## config.mk

```make
export PLATFORM = asap7
export DESIGN_NAME = scaler_cfg_sched
export DESIGN_NICKNAME = d
export VERILOG_FILES = /design/src/rtl/scaler_cfg_sched.sv
export SDC_FILE = /design/constraint.sdc
export NUM_CORES = 1
export LEC_CHECK = 0
export ABC_AREA = 1
export BUFFER_PORTS_ARGS = -buffer_cell BUFx4_ASAP7_75t_R
export CAP_MARGIN = 20
export CORE_MARGIN = 1.2
export CORE_UTILIZATION = 58
export CORNER = BC
export CTS_BUF_LIST = BUFx8_ASAP7_75t_R
export DETAILED_ROUTE_END_ITERATION = 7
export GPL_ROUTABILITY_DRIVEN = 0
export PLACE_DENSITY = 0.83
export SYNTH_ARGS = -nofsm -noshare
export SYNTH_HDL_FRONTEND = slang
export SYNTH_SLANG_ARGS = --single-unit
export TNS_END_PERCENT = 10
```

## constraint.sdc

```tcl
# times in ps, capacitances in fF
create_clock -name clk -period 170 [get_ports clk]
set_input_delay 17 -clock clk [delete_from_list [all_inputs] [get_ports clk]]
set_output_delay 17 -clock clk [all_outputs]
set_load 0.5 [all_outputs]
```

## src/rtl/scaler_cfg_sched.sv

```systemverilog
`default_nettype none
// ============================================================================
//  Module      : scaler_cfg_sched
//  Description : Frame-synchronous configuration scheduler for the scaler.
//                Host writes land in shadow registers; a commit request is
//                held until both the scaler input (vs_i) and output (vs_o)
//                are between frames, then all shadows are copied to the
//                active registers in a single cycle. This keeps a frame from
//                being scaled with mixed settings. Completed output frames
//                (vs_o falling edges) are counted for status.
//
//  Ports       : clk, rst                  clock, synchronous active-high reset
//                wr_en/wr_addr/wr_data     host shadow write (addr 3 ignored)
//                commit_i                  request shadow -> active transfer
//                vs_i, vs_o                scaler input/output frame-active
//                reg_h_scale_step          active horizontal step
//                reg_v_scale_step          active vertical step
//                reg_v_scale_inline_size   active inline size
//                pending_o                 commit accepted, not yet applied
//                applied_o                 one-cycle pulse on the apply cycle
//                frame_cnt_o               completed output frame count
//                cfg_err_o                 sticky range error
//
//  Build macro : SCALER_CFG_RANGE_CHECK_EN
//                Defined   - steps clamped to [STEP_MIN, STEP_MAX], inline
//                            size 0 replaced by 1, any clamp sets cfg_err_o.
//                Undefined - values copied unmodified, cfg_err_o stays 0.
//
//  Revision    : 1.0  initial release
// ============================================================================
module scaler_cfg_sched #(
    parameter int REG_WIDTH  = 16,
    parameter int SCALE_STEP = 128,
    parameter int INLINE_RST = 12,
    parameter int STEP_MIN   = 32,
    parameter int STEP_MAX   = 1024
) (
    input  logic                 clk,
    input  logic                 rst,
    input  logic                 wr_en,
    input  logic [1:0]           wr_addr,
    input  logic [REG_WIDTH-1:0] wr_data,
    input  logic                 commit_i,
    input  logic                 vs_i,
    input  logic                 vs_o,
    output logic [REG_WIDTH-1:0] reg_h_scale_step,
    output logic [REG_WIDTH-1:0] reg_v_scale_step,
    output logic [REG_WIDTH-1:0] reg_v_scale_inline_size,
    output logic                 pending_o,
    output logic                 applied_o,
    output logic [15:0]          frame_cnt_o,
    output logic                 cfg_err_o
);

    localparam logic [REG_WIDTH-1:0] c_STEP_RST   = REG_WIDTH'(SCALE_STEP);
    localparam logic [REG_WIDTH-1:0] c_INLINE_RST = REG_WIDTH'(INLINE_RST);
    localparam logic [REG_WIDTH-1:0] c_STEP_MIN   = REG_WIDTH'(STEP_MIN);
    localparam logic [REG_WIDTH-1:0] c_STEP_MAX   = REG_WIDTH'(STEP_MAX);
    localparam logic [REG_WIDTH-1:0] c_INLINE_MIN = REG_WIDTH'(1);

    localparam logic [1:0] c_ST_IDLE    = 2'd0;
    localparam logic [1:0] c_ST_PENDING = 2'd1;
    localparam logic [1:0] c_ST_APPLY   = 2'd2;

`ifdef SCALER_CFG_RANGE_CHECK_EN
    localparam logic c_RANGE_CHECK = 1'b1;
`else
    localparam logic c_RANGE_CHECK = 1'b0;
`endif

    logic [1:0]           r_state;
    logic [1:0]           w_state_next;

    logic [REG_WIDTH-1:0] r_sh_h;
    logic [REG_WIDTH-1:0] r_sh_v;
    logic [REG_WIDTH-1:0] r_sh_inline;
    logic [REG_WIDTH-1:0] r_act_h;
    logic [REG_WIDTH-1:0] r_act_v;
    logic [REG_WIDTH-1:0] r_act_inline;

    logic [REG_WIDTH-1:0] w_h_apply;
    logic [REG_WIDTH-1:0] w_v_apply;
    logic [REG_WIDTH-1:0] w_inline_apply;
    logic                 w_clamp_any;

    logic                 r_vs_o_d;
    logic [15:0]          r_frame_cnt;
    logic                 r_cfg_err;

    // ------------------------------------------------------------------
    // Commit FSM: state register
    // ------------------------------------------------------------------
    always_ff @(posedge clk) begin
        if (rst) begin
            r_state <= c_ST_IDLE;
        end else begin
            r_state <= w_state_next;
        end
    end

    // ------------------------------------------------------------------
    // Commit FSM: next state and status outputs
    // ------------------------------------------------------------------
    always_comb begin
        w_state_next = r_state;
        pending_o    = 1'b0;
        applied_o    = 1'b0;
        case (r_state)
            c_ST_IDLE: begin
                if (commit_i) begin
                    w_state_next = c_ST_PENDING;
                end
            end
            c_ST_PENDING: begin
                pending_o = 1'b1;
                // Further commits are absorbed here; one apply covers them all.
                if (!vs_i && !vs_o) begin
                    w_state_next = c_ST_APPLY;
                end
            end
            c_ST_APPLY: begin
                applied_o = 1'b1;
                // A commit landing on the apply cycle must not be lost: the
                // shadow may already hold newer data than what is being applied.
                w_state_next = commit_i ? c_ST_PENDING : c_ST_IDLE;
            end
            default: begin
                w_state_next = c_ST_IDLE;
            end
        endcase
    end

    // ------------------------------------------------------------------
    // Apply-value selection. The clamp path is always built so the range
    // parameters stay referenced; without the range-check macro the
    // select is constant and the clamp logic folds away.
    // ------------------------------------------------------------------
    always_comb begin
        w_h_apply      = r_sh_h;
        w_v_apply      = r_sh_v;
        w_inline_apply = r_sh_inline;
        w_clamp_any    = 1'b0;
        if (c_RANGE_CHECK) begin
            if (r_sh_h < c_STEP_MIN) begin
                w_h_apply   = c_STEP_MIN;
                w_clamp_any = 1'b1;
            end else if (r_sh_h > c_STEP_MAX) begin
                w_h_apply   = c_STEP_MAX;
                w_clamp_any = 1'b1;
            end
            if (r_sh_v < c_STEP_MIN) begin
                w_v_apply   = c_STEP_MIN;
                w_clamp_any = 1'b1;
            end else if (r_sh_v > c_STEP_MAX) begin
                w_v_apply   = c_STEP_MAX;
                w_clamp_any = 1'b1;
            end
            if (r_sh_inline == '0) begin
                w_inline_apply = c_INLINE_MIN;
                w_clamp_any    = 1'b1;
            end
        end
    end

    // ------------------------------------------------------------------
    // Shadow registers: writable in any state. A write on the apply cycle
    // updates the shadow only; the active copy takes the pre-write value
    // because both are sampled at the same edge.
    // ------------------------------------------------------------------
    always_ff @(posedge clk) begin
        if (rst) begin
            r_sh_h      <= c_STEP_RST;
            r_sh_v      <= c_STEP_RST;
            r_sh_inline <= c_INLINE_RST;
        end else if (wr_en) begin
            case (wr_addr)
                2'd0:    r_sh_h      <= wr_data;
                2'd1:    r_sh_v      <= wr_data;
                2'd2:    r_sh_inline <= wr_data;
                default: ;
            endcase
        end
    end

    // ------------------------------------------------------------------
    // Active registers: touched only by reset or the apply cycle.
    // ------------------------------------------------------------------
    always_ff @(posedge clk) begin
        if (rst) begin
            r_act_h      <= c_STEP_RST;
            r_act_v      <= c_STEP_RST;
            r_act_inline <= c_INLINE_RST;
            r_cfg_err    <= 1'b0;
        end else if (r_state == c_ST_APPLY) begin
            r_act_h      <= w_h_apply;
            r_act_v      <= w_v_apply;
            r_act_inline <= w_inline_apply;
            if (w_clamp_any) begin
                r_cfg_err <= 1'b1;
            end
        end
    end

    // ------------------------------------------------------------------
    // Output frame counter (vs_o falling edge), free-running and wrapping.
    // ------------------------------------------------------------------
    always_ff @(posedge clk) begin
        if (rst) begin
            r_vs_o_d    <= 1'b0;
            r_frame_cnt <= 16'd0;
        end else begin
            r_vs_o_d <= vs_o;
            if (r_vs_o_d && !vs_o) begin
                r_frame_cnt <= r_frame_cnt + 16'd1;
            end
        end
    end

    assign reg_h_scale_step        = r_act_h;
    assign reg_v_scale_step        = r_act_v;
    assign reg_v_scale_inline_size = r_act_inline;
    assign frame_cnt_o             = r_frame_cnt;
    assign cfg_err_o               = r_cfg_err;

endmodule
`default_nettype wire
```

# == Yosys cells after proc, flatten, opt, wreduce, memory -nomap -nowiden ==
# Cells that the tools add are included.
# totals
word_cells,32
output_inout_bits,67
regBits,115
# op_classes
mux,6
reduce_logical,10
n_eq_ne,6
add_sub_neg,1
# ops
op,n
16-bit by 1-bit adder with 16-bit output (second input constant),1
2-bit AND reduction,4
2-bit one-hot mux with 3 select lines,1
2-bit by 1-bit equality test with 1-bit output (second input constant),2
2-bit equality test (second input constant),2
2-bit zero test,2
2-bit 2-to-1 mux,2
2-bit != test (second input constant),2
1-bit 2-to-1 mux,3
1-bit logical AND,2
1-bit zero test,2

# == Logic depth before layout (Yosys ltp) ==
# depth
word_depth,4
ltp_mapped,7
depth_no_buf,7

# == Worst setup path before layout ==
# No wires, ideal clock.
# synth_path
path_type,register to register
start,reg r_frame_cnt[2] (netlist: frame_cnt_o[2])
end,reg r_frame_cnt[10] (netlist: frame_cnt_o[10])
synth_period_minus_slack_ps,155.4
required_ps,161.2
n_path_buf,0
t_arrival_ps,146.6
path_stages_with_launch,8
setup_ps,8.8
setup_slack_ps,14.6
cell_sequence,DFFHQNx1 -> NOR2x2 -> NAND2x2 -> NOR2x2 -> NAND2x2 -> NOR2x2 -> NOR2x2 -> NOR2x2
# synth_between
elab_chain_cells,1
# synth_lines
item,line,source
from (decl),87,logic [15:0] r_frame_cnt;
from (signal assigned),214,r_frame_cnt <= r_frame_cnt + 16'd1;
16-bit by 1-bit adder with 16-bit output,214,
# No other way between the ends.
# A chain may end at the register's enable or synchronous reset.

# == Final worst setup path ==
# layout_path
start,reg r_state[1]
end,out applied_o
# layout_between
elab_chain_cells,2
# layout_lines
item,line,source
from (decl),71,logic [1:0] r_state;
from (signal assigned),95,r_state <= c_ST_IDLE;
from (signal assigned),97,r_state <= w_state_next;
2-bit equality test,108,case (r_state)
1-bit 2-to-1 mux,108,
to (decl),50,"output logic applied_o,"
# No other way between the ends.

==> impl_metrics.yaml <==
finish:
  n_fill_cell: 530
  final_layout_size_suffix_gt1_share_pct: 47.1
  stdcell_count: 726
  area_growth_pct: 25.3
  final_util_pct: 75.1
  final_nets: 659
  diodes: 0
synth:
  synth-xor-area-share_pct: 0
  synth-seq-cells: 115
  yosysWarnings: 1
  yosysSeqAreaShare_pct: 49.5
  synth_fa_ha_area_share_pct: 0
  yosys-top-cells-count: "DFFHQNx1, INVx1, OA21x2, AO21x1, NAND2x1"
  synth-main-ff-cell: "DFFHQNx1"
  synth_top_area_share_pct: 49.5
  ys_async_sr_fraction_pct: 0
  ys_types: 23
  synth_comb_area_leader: "compound AO/OA/AOI/OAI gates"
  synthTopCellsByArea: "DFFHQNx1, OA21x2, INVx1, AO21x1, NAND2x1"
  synth_simple_gate_area_share_pct: 11.7
  syn-num-nets: 540
  syn-cell-area_um2: 67.8
  avgSynthCellArea_um2: 0.131
  post-synth-top-count-cell: "DFFHQNx1"
  yosysTopAreaCell: "DFFHQNx1"
  synth-compound-area-share_pct: 28.7
  syn_inst: 516
drt:
  wl_um: 1290
  dr.first_iter.drc_count: 87
  drc: 0
  wl_per_cell_um: 1.77
  firstDrtPassIters: 4
  vias: 4673
  ant_nets: 0
  viasPerCell: 6.44
clock_network:
  clock_latency_ps: 50
  cts_buffer_depth: 2
  cts-root-buf: "BUFx8"
  cts.sinks: 115
  cts_made_buffers: 17
  htreeDepth: 4
  cts.reportedPaths.clkPinSlew_ps: 11
  cts_tree: "built"
critical_path:
  slowest_delay_ps: 36
  crit_type: "register to primary output"
  crit_required_ps: 153
  cpMaxStageDelayCell: "DFFHQNx1"
  crit_fanout: 2
  cp-end-kind: "primary output"
  crit_chain: "INVx1, NAND2x1, INVx2, BUFx6f, BUFx4"
  startpoint_type: "register"
  worstPathArrival_ps: 146
flow_run:
  cap_violations: 0
placement:
  hpwlAfterDp_um: 934
  port_buffers: 89
  pre_cts_ws_ps: 9.19
  dp.cells: 670
power:
  peakVddDrop_uv: 12600
  seq_power_share_pct: 47.1
  clockPowerShare_pct: 43.7
  internal_power_mw: 1.80
  p_sw_share_pct: 22.5
  p_leak_nw: 56.0
  pwr-share-comb_pct: 9.2
  p_per_area_mw_per_mm2: 27300
  switchingPower_mw: 0.520
die:
  io_pins: 91
  fp.dieW_um: 13.2
  dieArea_um2: 175
  core-area_um2: 113
  die_h_um: 13.2
  num_rows: 39
  start_util_pct: 59.9
global_routing:
  grt_usage_pct: 9.33
  overflow: 0
  grt_pass1_vias: 4553
  grt_pass1_wl_um: 2140
  grt_max_degree: 42
status:
  outcome: "finished, final reports clean"
sta:
  post-route-period-util_pct: 95.6
  worst_slack_ps: 7.50
  tns_ps: 0
  max_clock_freq_ghz: 6.15
  slew_headroom_pct: 74.1
  finalMaxSlewViolations: 0
  rsz0062_at_grt: "false"
  clock_skew_ps: 7.05
  worst_slew_pin_slew_ps: 82.7
  finalHoldViolCount: 0
  setup_violations: 0
  post-route-min-period_ps: 162
  holdWs_ps: 0.562
min_path:
  hold_path_class: "primary input to register"
cells in the final DEF (no fill, tap or decap):
master    count
AND2x2        5
AND3x1        4
AND3x4        1
AO21x1       39
AO32x1        1
AOI211x1      1
AOI21x1      23
BUFx2        21
BUFx3        16
BUFx4        89
BUFx6f        4
BUFx8        22
DFFHQNx1    115
INVx1        99
INVx2         8
INVx3         5
INVx4         1
NAND2x1      36
NAND2x2       5
NAND3x1       1
NOR2x1       16
NOR2x2        8
NOR3x1        1
OA211x2      23
OA21x2       97
OAI21x1       4
OR4x1         2
TIELOx1       1
critical path, delay by kind of cell (launching register included):
kind                   cells  cell delay, ps
buffers and inverters      4              49
AND/OR/NAND/NOR            1              15
flip-flops                 1              36
sequential cells by signal (all words and copies together) (netlist names):
name,count
frame_cnt_o,16
reg_v_scale_step,16
r_sh_inline,16
reg_h_scale_step,16
reg_v_scale_inline_size,16
r_sh_v,16
r_vs_o_d,1
r_state,2
r_sh_h,16
through the flow:
stage               power [mW]  instance area (um^2)
finish                    2.32                  84.9
global route              2.36                  84.9
CTS                       2.32                  84.9
detailed placement        1.32                  78.6
global placement          1.32                  78.6
floorplan                 1.26                  67.8
area by class of cell:
class                      instances  area, um^2  share of cell area (%)
clock inverter                    10       0.671                   0.790
multi-input combinational        267        27.4                    32.3
tap                               78        2.27                    2.68
clock buffer                      22        3.85                    4.53
timing repair buffer             130        12.6                    14.8
sequential                       115        33.5                    39.5
inverter                         103        4.58                    5.39
tie                                1      0.0437                  0.0515
routing by layer:
| layer | track usage, % | wire length [um] |
|---|---|---|
| M2 | 20.6 | 502 |
| M3 | 18.2 | 614 |
| M4 | 3.70 | 124 |
| M5 | 3.25 | 43 |
| M6 | 0 | 0 |
| M7 | 0 | 0 |
final timing paths:
kind | start | end | depth (start not counted) | slack, ps
worst max-delay path | r_state[1] | applied_o | 5 | 8
worst min-delay path | wr_data[0] | r_sh_inline[0] | 3 | 0.6
worst max register to register | r_state[1] | reg_v_scale_step[4] | 6 | 14
worst min register to register | r_sh_v[8] | reg_v_scale_step[8] | 1 | 35
timing repair:
action	CTS	global route
hold endpoints to repair	38	0
resized for setup	1	0
endpoints found under the setup margin	1	0
setup buffers	3	0
hold buffers	20	0
kinds of logic (layout without fill, tap and decap cells):
kind of cell | after synthesis | count (layout)
other cells | 1 | 1
buf+inv | 133 | 265
simple gates | 79 | 79
flops | 115 | 115
compound gates | 188 | 188
power groups by stage:
stage | logic, mW | registers (mW) | clock network (mW)
after CTS | 0.213 | 1.09 | 1.02
after global placement | 0.199 | 1.12 | 0
after floorplan | 0.142 | 1.12 | 0
after detailed placement | 0.201 | 1.12 | 0
final | 0.212 | 1.09 | 1.01
after global routing | 0.222 | 1.09 | 1.05
Note: power is estimated with default switching activity, not from simulation.
